### src/rtl/muldiv_seq.sv
// muldiv_seq: sequencing FSM that launches the multiplier or divider and commits HI/LO
module muldiv_seq #(
  parameter int TIMEOUT = 40
) (
  input  logic clk_i,
  input  logic rst_i,
  input  logic start_i,
  input  logic op_i,
  input  logic mult_done_i,
  input  logic div_done_i,
  input  logic div_zero_i,
  output logic mult_start_o,
  output logic div_start_o,
  output logic hi_write_o,
  output logic lo_write_o,
  output logic sel_div_o,
  output logic busy_o,
  output logic done_o,
  output logic div0_excp_o,
  output logic timeout_o
);
  localparam int CW = $clog2(TIMEOUT + 1);
  typedef enum logic [2:0] {IDLE, LAUNCH, WAIT, WRITE, FIN, ERR} state_e;
  state_e state_q, state_d;
  logic op_q;
  logic cause_q;
  logic [CW-1:0] cnt_q;
  logic hit_zero, hit_done, expired;
  assign hit_zero = op_q & div_zero_i;
  assign hit_done = op_q ? div_done_i : mult_done_i;
  assign expired = cnt_q == CW'(TIMEOUT - 1);
  // State, captured op, timeout counter (saturating) and error cause
  always_ff @(posedge clk_i) begin
    if (rst_i) begin
      state_q <= IDLE;
      op_q <= 1'b0;
      cnt_q <= '0;
      cause_q <= 1'b0;
    end else begin
      state_q <= state_d;
      op_q <= (state_q == IDLE && start_i) ? op_i : op_q;
      cnt_q <= state_q == LAUNCH ? '0 :
               (state_q == WAIT && cnt_q != CW'(TIMEOUT)) ? cnt_q + 1'b1 : cnt_q;
      cause_q <= state_q == WAIT ? hit_zero : cause_q;
    end
  end
  // Next state: divide-by-zero beats done, and done beats the timeout
  always_comb begin
    state_d = state_q;
    case (state_q)
      IDLE:    state_d = start_i ? LAUNCH : IDLE;
      LAUNCH:  state_d = WAIT;
      WAIT:    state_d = hit_zero ? ERR : hit_done ? WRITE : expired ? ERR : WAIT;
      WRITE:   state_d = FIN;
      default: state_d = IDLE;
    endcase
  end
  // Outputs decoded purely from registered state
  always_comb begin
    busy_o = state_q != IDLE;
    sel_div_o = busy_o & op_q;
    mult_start_o = state_q == LAUNCH && !op_q;
    div_start_o = state_q == LAUNCH && op_q;
    hi_write_o = state_q == WRITE;
    lo_write_o = state_q == WRITE;
    done_o = state_q == FIN;
    div0_excp_o = state_q == ERR && cause_q;
    timeout_o = state_q == ERR && !cause_q;
  end
endmodule

### config.mk
export PLATFORM = ihp-sg13g2
export DESIGN_NAME = muldiv_seq
export DESIGN_NICKNAME = d
export VERILOG_FILES = /design/src/rtl/muldiv_seq.sv
export SDC_FILE = /design/constraint.sdc
export NUM_CORES = 1
export LEC_CHECK = 0
export ABC_AREA = 1
export BUFFER_PORTS_ARGS = -buffer_cell sg13g2_buf_2
export CORE_AREA = 20 20 83 86
export CTS_CLUSTER_DIAMETER = 150
export DETAILED_ROUTE_END_ITERATION = 8
export DIE_AREA = 0 0 103 106
export MAX_ROUTING_LAYER = Metal4
export PLACE_DENSITY_LB_ADDON = 0.08
export SLEW_MARGIN = 10
export SYNTH_ARGS = -nofsm -noshare
export SYNTH_HDL_FRONTEND = slang
export SYNTH_SLANG_ARGS = --single-unit
### constraint.sdc
create_clock -name clk_i -period 1.32 [get_ports clk_i]
set_clock_uncertainty 0.05 [all_clocks]
set_input_delay 0.33 -clock clk_i [delete_from_list [all_inputs] [get_ports clk_i]]
set_output_delay 0.33 -clock clk_i [all_outputs]
set_load 0.01 [all_outputs]
==> out/qor.txt, run 1 <==
Syn-to-layout area delta: 21.47%
min Tclk post-route: 1225 ps
Leak: 149.5 nW
# Post-CTS Setup Buffers: 0
max incr delay on CP: 230 ps
TritonCTS clock tree: done
required time worst endpoint: 940 ps
Fin Hold WS: 251.3 ps
Final Max Tran Viols: 0
most frequent cells in the layout: buf_2, nor2_1, nand2_1
Final setup violation count: 0
FF+latch count, synth: 11
grt Metal2 use: 0.07080
DIE AREA: 10920 um2
vias in the first global route: 620
core area: 3774 um2
I/O pin total: 16
VDD IR max: 1.980 mV
Crit Path Class: flip-flop to output pin
Clock Latency Late Sink: 170 ps
worst-margin pin slew: 199.6 ps
largest net degree at the start of global routing: 7
Mapped Area: 1158 um2
drt pass-1 iters: 4
crit path launch type: flip-flop
Overflow after GRT: 0
Reg area: 538.9 um2
Final Cell Area: 1406 um2
crit-path cells: inv_1 > nor3_2 > inv_1 > nor2_1 > buf_2
Worst setup EP type: output pin
total power: 0.0006907 W
antenna viol nets, final: 0
vias per std cell: 4.871
final hold violations: 0
synth top area cells: dfrbpq_1, nand2_1, nor2_1
ant diodes: 0
share of cells above drive strength 1: 0.1897
Synth top area share: 0.4655
fin crit share: 0.9281
routed wire length: 2061 um
FMAX: 816.2 MHz
GP Congestion: 0.5798
CTS sink cnt: 11
Critical-path top delay cell: dfrbpq_1
Hold WC Path Type: input pin to flip-flop
global-route wire length before repair: 3362 um
Num CTS Buffers: 3
area of the multi-input gates: 540.7 um2
register area share after synthesis: 0.4655
Initial Utilization: 0.3067
gr busiest metal: Metal2
clk buf depth: 2
Avg Cell Area, Syn: 13.31 um2
H-tree Lvls: 1
CP Max Fanout: 5
leading cell type in the layout, fill and taps excluded: buf_2
drc violations: 0
FILL cells: 261
warning count from the yosys run: 1
Metal3 usage: 0.04806
Pwr Density: 491.2 nW/um2
clk slew on worst S/H paths: 70 ps
Resize count post-CTS: 0
Port Buffer Count: 15
cell count after synthesis: 87
max-fanout violation count: 0
hold_buf cts: 0
GR Metal4 Demand/Resource: 0
Placement Rows: 16
CTS root buf: buf_2
die extent in y: 106 um
largest area contributor in the netlist: dfrbpq_1
initial DRC count: 14
initial antenna violation count: 0
worst slew margin relative to its limit: 0.9204
WP buf/inv: 3
GRT Total Usage: 0.04061
Max-Cap Viols: 0
Critical Path AT: 850 ps
post-DR wirelength/cell: 17.77 um
die width: 103 um
via count: 565
Yosys cell types: 17
hpwl dp: 1711 um
most used cell, CP: inv_1
sum of negative setup slack: 0 ps
Final nets: 124
Area after DPL: 1366 um2
status: finished, final reports clean
family with the most delay on the worst path: buffers and inverters
# Taps: 0
cell usage after synthesis:
cell type / n
inv_1: 11
inv_4: 1
xnor2_1: 1
dfrbpq_1: 11
a21oi_1: 9
nor3_1: 5
and2_1: 1
buf_1: 1
nand3_1: 6
nand2b_1: 4
tiehi: 1
nor2b_1: 3
nor4_1: 3
nor3_2: 1
nand2_1: 14
nor2_1: 14
nor2b_2: 1
sequential cells by signal, indices dropped and copies added (netlist names):
name / flops
cnt_q: 6
cause_q: 1
state_q: 3
op_q: 1
area by class of cell:
class / count / area share
multi-input cells: 62 / 0.3845
tie cells: 11 / 0.05677
clock buffers: 3 / 0.01935
repair buffers: 16 / 0.1019
flip-flops and latches: 11 / 0.3832
clock inverters: 1 / 0.003871
inverters: 12 / 0.05032
path summary, 6_finish.rpt:
kind,startpoint,slack [ps],depth (start not counted),endpoint
setup / recovery,state_q[0],90,5,mult_start_o
hold / removal,rst_i,250,2,op_q
setup reg to reg,state_q[1],290,5,cnt_q[5]
hold reg to reg,cnt_q[5],260,2,cnt_q[5]
power by group:
| part | switching, W | internal [W] |
|---|---|---|
| combinational | 0.0000505 | 0.0000368 |
| clock | 0.0000750 | 0.0000479 |
| sequential | 0.0000123 | 0.000468 |
through the flow:
step	std cells	utilization	setup slack, ps
2_1_floorplan	97	-	365.1
3_3_place_gp	112	0.3620	294.4
3_5_place_dp	112	0.3620	263.2
4_1_cts	116	0.3707	32.83
5_1_grt	116	0.3726	-5.386
6_report	116	0.3726	94.84
routing by layer:
| layer | wire length [um] | part of all wire | up-vias |
|---|---|---|---|
| Metal1 | - | - | 332 |
| Metal2 | 1109 | 0.54 | 229 |
| Metal3 | 941 | 0.46 | 4 |
| Metal4 | 10 | 0.0049 | 0 |
| Metal5 | 0 | 0 | - |
logic make-up after synthesis:
logic type                Yosys count  share of synthesized area
AOI/OAI and AO/OA                   9                    0.07053
xor gates and xnor gates            1                    0.01254
other                               1                   0.006270
DFF                                11                     0.4655
and+or+nand+nor                    52                     0.3777
buffers and inverters              13                    0.06740
No activity file was read; power rests on OpenSTA's default activity.
==> inputs of run 2 (changes only) <==
clock period = 1.55 ns   (was 1.32 ns; I/O delays follow)
==> run 2 against run 1 <==
Compared with the run above: first-iteration DRC count unchanged; worst setup slack better by 120 ps; combinational power down 15%; via count down 0.71%; global-route usage unchanged.
==> out/qor.txt, run 2 (synthesized netlist as in run 1, its figures left out) <==
fin worst setup slack: 219.8 ps (was 94.84 ps)
Final Cell Area: 1399 um2 (was 1406 um2)
initial DRC count: 14 (unchanged)
Largest Register: cnt_q (unchanged)
Placement Rows: 16 (unchanged)
Pwr Density: 421.2 nW/um2 (was 491.2 nW/um2)
H-tree Lvls: 1 (unchanged)
Num CTS Buffers: 3 (unchanged)
most frequent cells in the layout: buf_2, nor2_1, nand2_1 (unchanged)
share of cells above drive strength 1: 0.1810 (was 0.1897)
sum of negative setup slack: 0 ps (unchanged)
clk buf depth: 2 (unchanged)
Metal2 Routed Length: 1090 um (was 1109 um)
vias per std cell: 4.836 (was 4.871)
Worst setup EP type: output pin (unchanged)
drc violations: 0 (unchanged)
Max-Cap Viols: 0 (unchanged)
worst-margin pin slew: 200.5 ps (was 199.6 ps)
leading cell type in the layout, fill and taps excluded: buf_2 (unchanged)
# Post-CTS Setup Buffers: 0 (unchanged)
crit-path cells: inv_1 > nor3_1 > inv_1 > nor2_1 > buf_2 (was inv_1 > nor3_2 > inv_1 > nor2_1 > buf_2)
Final setup violation count: 0 (unchanged)
CTS sink cnt: 11 (unchanged)
Final Max Tran Viols: 0 (unchanged)
Final nets: 124 (unchanged)
unrepaired setup endpoints after global routing: false
die width: 103 um (unchanged)
TritonCTS clock tree: done (unchanged)
Critical-path top delay cell: dfrbpq_1 (unchanged)
Syn-to-layout area delta: 20.85% (was 21.47%)
Metal4 routed WL: 7 um (was 10 um)
Largest regs: cnt_q: 6 flops, state_q: 3 flops (unchanged)
post-DR wirelength/cell: 17.71 um (was 17.77 um)
initial antenna violation count: 0 (unchanged)
FILL cells: 259 (was 261)
Crit Path Class: flip-flop to output pin (unchanged)
final hold violations: 0 (unchanged)
hold_buf cts: 0 (unchanged)
family with the most delay on the worst path: buffers and inverters (unchanged)
WP buf/inv: 3 (unchanged)
most used cell, CP: inv_1 (unchanged)
Initial Utilization: 0.3067 (unchanged)
number of flip-flops in the largest register: 6 (unchanged)
final core occ: 0.3707 (was 0.3726)
global-route wire length before repair: 3362 um (unchanged)
ant diodes: 0 (unchanged)
FMAX: 751.8 MHz
I/O pin total: 16 (unchanged)
GRT Total Usage: 0.04061 (unchanged)
VDD IR max: 1.686 mV (was 1.980 mV)
hpwl dp: 1711 um (unchanged)
Setup WS pre-CTS: 435.7 ps (was 263.2 ps)
Clock Latency Late Sink: 170 ps (about the same)
DIE AREA: 10920 um2 (unchanged)
CTS root buf: buf_2 (unchanged)
routed wl Metal3: 955 um (was 941 um)
Hold WC Path Type: flip-flop to flip-flop (was input pin to flip-flop)
Resize count post-CTS: 0 (unchanged)
# Taps: 0 (unchanged)
antenna viol nets, final: 0 (unchanged)
crit path launch type: flip-flop (unchanged)
max incr delay on CP: 230 ps (about the same)
via count: 561 (was 565)
required time worst endpoint: 1110 ps (was 940 ps)
fin crit share: 0.8582
GP Congestion: 0.5798 (unchanged)
routed wire length: 2054 um (was 2061 um)
largest net degree at the start of global routing: 7 (unchanged)
die extent in y: 106 um (unchanged)
Overflow after GRT: 0 (unchanged)
CP Max Fanout: 5 (unchanged)
vias in the first global route: 620 (unchanged)
Critical Path AT: 890 ps (was 850 ps)
Port Buffer Count: 15 (unchanged)
total power: 0.0005892 W (was 0.0006907 W)
core area: 3774 um2 (unchanged)
max-fanout violation count: 0 (unchanged)
drt pass-1 iters: 3 (was 4)
min Tclk post-route: 1330 ps
status: finished, final reports clean (unchanged)
Leak: 150.1 nW (was 149.5 nW)
clk slew on worst S/H paths: 80 ps (was 70 ps)
Area after DPL: 1366 um2 (unchanged)
worst slew margin relative to its limit: 0.9200 (was 0.9204)
run 2: cell types whose count changed in the layout (fill, tap and decap cells not counted):
| cell | before | now |
|---|---|---|
| nor3_1 | 4 | 5 |
| nor3_2 | 2 | 1 |
run 2: routing by layer:
metal | track usage | vias up | part of all wire
Metal1 | - | 333 | -
Metal2 | 0.07080 | 226 | 0.53
Metal3 | 0.04806 | 2 | 0.46
Metal4 | 0 | 0 | 0.0034
Metal5 | - | - | 0
run 2: layout make-up:
type,instances,area (um2),area share
clock buffer,3,27.22,0.01946
clock inverter,1,5.443,0.003891
inverter,12,70.76,0.05058
multi-input combinational,62,533.4,0.3813
sequential,11,538.9,0.3852
tie,11,79.83,0.05707
timing repair buffer,16,143.3,0.1025
run 2: per-stage QoR:
step,hold slack (ps),instances
after floorplan,224.2,97
after global placement,239.5,112
after detailed placement,244.4,112
after CTS,263.9,116
after global routing,277.4,116
final,262.5,116
run 2: worst register-to-register path, stage delays in order, from the launching register on:
cell and delay, ps:
dfrbpq_1 270, inv_4 50, nor3_2 170, nor2b_2 180
nand3_1 80, a21oi_1 90
run 2: final timing paths:
| kind | slack, ps | to | cells after the start | from |
|---|---|---|---|---|
| setup / recovery | 220 | mult_start_o | 5 | state_q[0] |
| hold reg to reg | 260 | cnt_q[5] | 2 | cnt_q[5] |
| hold / removal | 260 | cnt_q[5] | 2 | cnt_q[5] |
| setup reg to reg | 530 | cnt_q[5] | 5 | state_q[1] |
run 2: where the power goes:
group	internal, W	switching (W)
Sequential	0.000398	0.0000101
Clock	0.0000409	0.0000661
Combinational	0.0000310	0.0000428
==> inputs of run 3 (changes only) <==
--- a/config.mk
+++ b/config.mk
@@ -15,2 +15,3 @@
 export PLACE_DENSITY_LB_ADDON = 0.08
+export SETUP_SLACK_MARGIN = 0.05
 export SLEW_MARGIN = 10
==> constraint.sdc (replaced) <==
create_clock -name clk_i -period 1.55 [get_ports clk_i]
set_clock_uncertainty 0.05 [all_clocks]
set_input_delay 0.31 -clock clk_i [delete_from_list [all_inputs] [get_ports clk_i]]
set_output_delay 0.31 -clock clk_i [all_outputs]
set_load 0.01 [all_outputs]
==> run 3 against run 2 <==
Compared with the run above: sequential cell count did not move; clock power about the same; worst setup slack better by 110 ps; fmax is 8.7% higher; via count increased by 3.9%; sequential power about the same; critical path type unchanged; highest routed layer unchanged.
==> out/qor.txt, run 3 (synthesized netlist as in run 1, its figures left out) <==
Largest Register: cnt_q (unchanged)
FILL cells: 269 (was 259)
internal power: 0.0004704 W (was 0.0004702 W)
core area: 3774 um2 (unchanged)
clk buf depth: 2 (unchanged)
vias in the first global route: 628 (was 620)
die extent in y: 106 um (unchanged)
post-DR wirelength/cell: 18.44 um (was 17.71 um)
vias per std cell: 5.026 (was 4.836)
status: finished, final reports clean (unchanged)
Initial Utilization: 0.3067 (unchanged)
total power: 0.0005866 W (was 0.0005892 W)
Largest regs: cnt_q: 6 flops, state_q: 3 flops (unchanged)
H-tree Lvls: 1 (unchanged)
Worst setup EP type: output pin (unchanged)
Resize count post-CTS: 0 (unchanged)
Max-Cap Viols: 0 (unchanged)
Fin Hold WS: 232.8 ps (was 262.5 ps)
# Post-CTS Setup Buffers: 0 (unchanged)
final hold violations: 0 (unchanged)
Sequential Power Share: 0.697 (was 0.693)
via count: 583 (was 561)
worst-margin pin slew: 205.9 ps (was 200.5 ps)
hpwl dp: 1761 um (was 1711 um)
Num CTS Buffers: 3 (unchanged)
CP Max Fanout: 5 (unchanged)
antenna viol nets, final: 0 (unchanged)
die width: 103 um (unchanged)
Port Buffer Count: 15 (unchanged)
CTS sink cnt: 11 (unchanged)
routed wl Metal3: 964 um (was 955 um)
required time worst endpoint: 1190 ps (was 1110 ps)
VDD IR max: 1.493 mV (was 1.686 mV)
Metal4 routed WL: 5 um (was 7 um)
clk slew on worst S/H paths: 70 ps (was 80 ps)
worst slew margin relative to its limit: 0.9179 (was 0.9200)
GRT Total Usage: 0.04291 (was 0.04061)
DIE AREA: 10920 um2 (unchanged)
top routing layer used: Metal4 (unchanged)
Syn-to-layout area delta: 20.85% (unchanged)
Overflow after GRT: 0 (unchanged)
initial antenna violation count: 0 (unchanged)
Clock Latency Late Sink: 170 ps (about the same)
ant diodes: 0 (unchanged)
Area after DPL: 1366 um2 (unchanged)
I/O pin total: 16 (unchanged)
Critical-path top delay cell: dfrbpq_1 (unchanged)
Final setup violation count: 0 (unchanged)
Placement Rows: 16 (unchanged)
routed wire length: 2139 um (was 2054 um)
initial DRC count: 23 (was 14)
crit path launch type: flip-flop (unchanged)
sw frac: 0.1979 (was 0.2018)
drt pass-1 iters: 4 (was 3)
Final Cell Area: 1399 um2 (unchanged)
Leak: 148.2 nW (was 150.1 nW)
# Taps: 0 (unchanged)
share of cells above drive strength 1: 0.1810 (unchanged)
Final Max Tran Viols: 0 (unchanged)
hold_buf cts: 0 (unchanged)
max incr delay on CP: 230 ps (about the same)
Critical Path AT: 860 ps (was 890 ps)
unrepaired setup endpoints after global routing: false (unchanged)
most used cell, CP: inv_1 (unchanged)
Clk pwr share: 0.178 (was 0.182)
Final nets: 124 (unchanged)
global-route wire length before repair: 3556 um (was 3362 um)
Hold WC Path Type: input pin to flip-flop (was flip-flop to flip-flop)
Metal2 Routed Length: 1168 um (was 1090 um)
largest net degree at the start of global routing: 7 (unchanged)
FMAX: 816.9 MHz (was 751.8 MHz)
crit-path cells: inv_1 > nor3_1 > inv_1 > nor2_1 > buf_2 (unchanged)
Crit Path Class: flip-flop to output pin (unchanged)
TritonCTS clock tree: done (unchanged)
GP Congestion: 0.5817 (was 0.5798)
min Tclk post-route: 1224 ps (was 1330 ps)
fin crit share: 0.7898 (was 0.8582)
sum of negative setup slack: 0 ps (unchanged)
max-fanout violation count: 0 (unchanged)
number of flip-flops in the largest register: 6 (unchanged)
drc violations: 0 (unchanged)
CTS root buf: buf_2 (unchanged)
most frequent cells in the layout: buf_2, nor2_1, nand2_1 (unchanged)
Pwr Density: 419.4 nW/um2 (was 421.2 nW/um2)
NetSw: 0.0001161 W (was 0.0001189 W)
leading cell type in the layout, fill and taps excluded: buf_2 (unchanged)
Gate power share: 0.125 (about the same)
## run 3: area by class of cell
class                   instances  area, um2  share of cell area
flip-flops and latches         11      538.9              0.3852
repair buffers                 16      143.3              0.1025
clock buffers                   3      27.22             0.01946
tie cells                      11      79.83             0.05707
inverters                      12      70.76             0.05058
clock inverters                 1      5.443            0.003891
multi-input cells              62      533.4              0.3813
## run 3: worst paths after layout
path | cells past startpoint | slack [ps] | to | startpoint
setup / recovery | 5 | 330 | mult_start_o | state_q[0]
hold / removal | 2 | 230 | op_q | rst_i
setup reg to reg | 5 | 550 | cnt_q[4] | state_q[1]
hold reg to reg | 2 | 260 | cnt_q[5] | cnt_q[5]
## run 3: critical path, delay by kind of cell, from the launching register on
kind	cells	cell delay, ps
flops	1	230
simple gates	2	200
buf+inv	3	260
## run 3: layer usage
layer	GRT usage	vias to the layer above
Metal1	-	333
Metal2	0.07310	246
Metal3	0.05201	4
Metal4	0	0
Metal5	-	-
## run 3: per-stage QoR
step	instances	setup slack [ps]	utilization
5_1_grt	116	203.8	0.3707
6_report	116	325.8	0.3707
2_1_floorplan	97	613.9	-
3_3_place_gp	112	547.9	0.3620
4_1_cts	116	307.6	0.3707
3_5_place_dp	112	534.1	0.3620
## run 3: power by group through the flow
stage,Clock (W),Sequential (W),Combinational [W]
after detailed placement,0,0.000417,0.0000744
final,0.000104,0.000409,0.0000734
after global placement,0,0.000417,0.0000747
after CTS,0.000111,0.000409,0.0000752
after floorplan,0,0.000415,0.0000495
after global routing,0.000121,0.000409,0.0000859
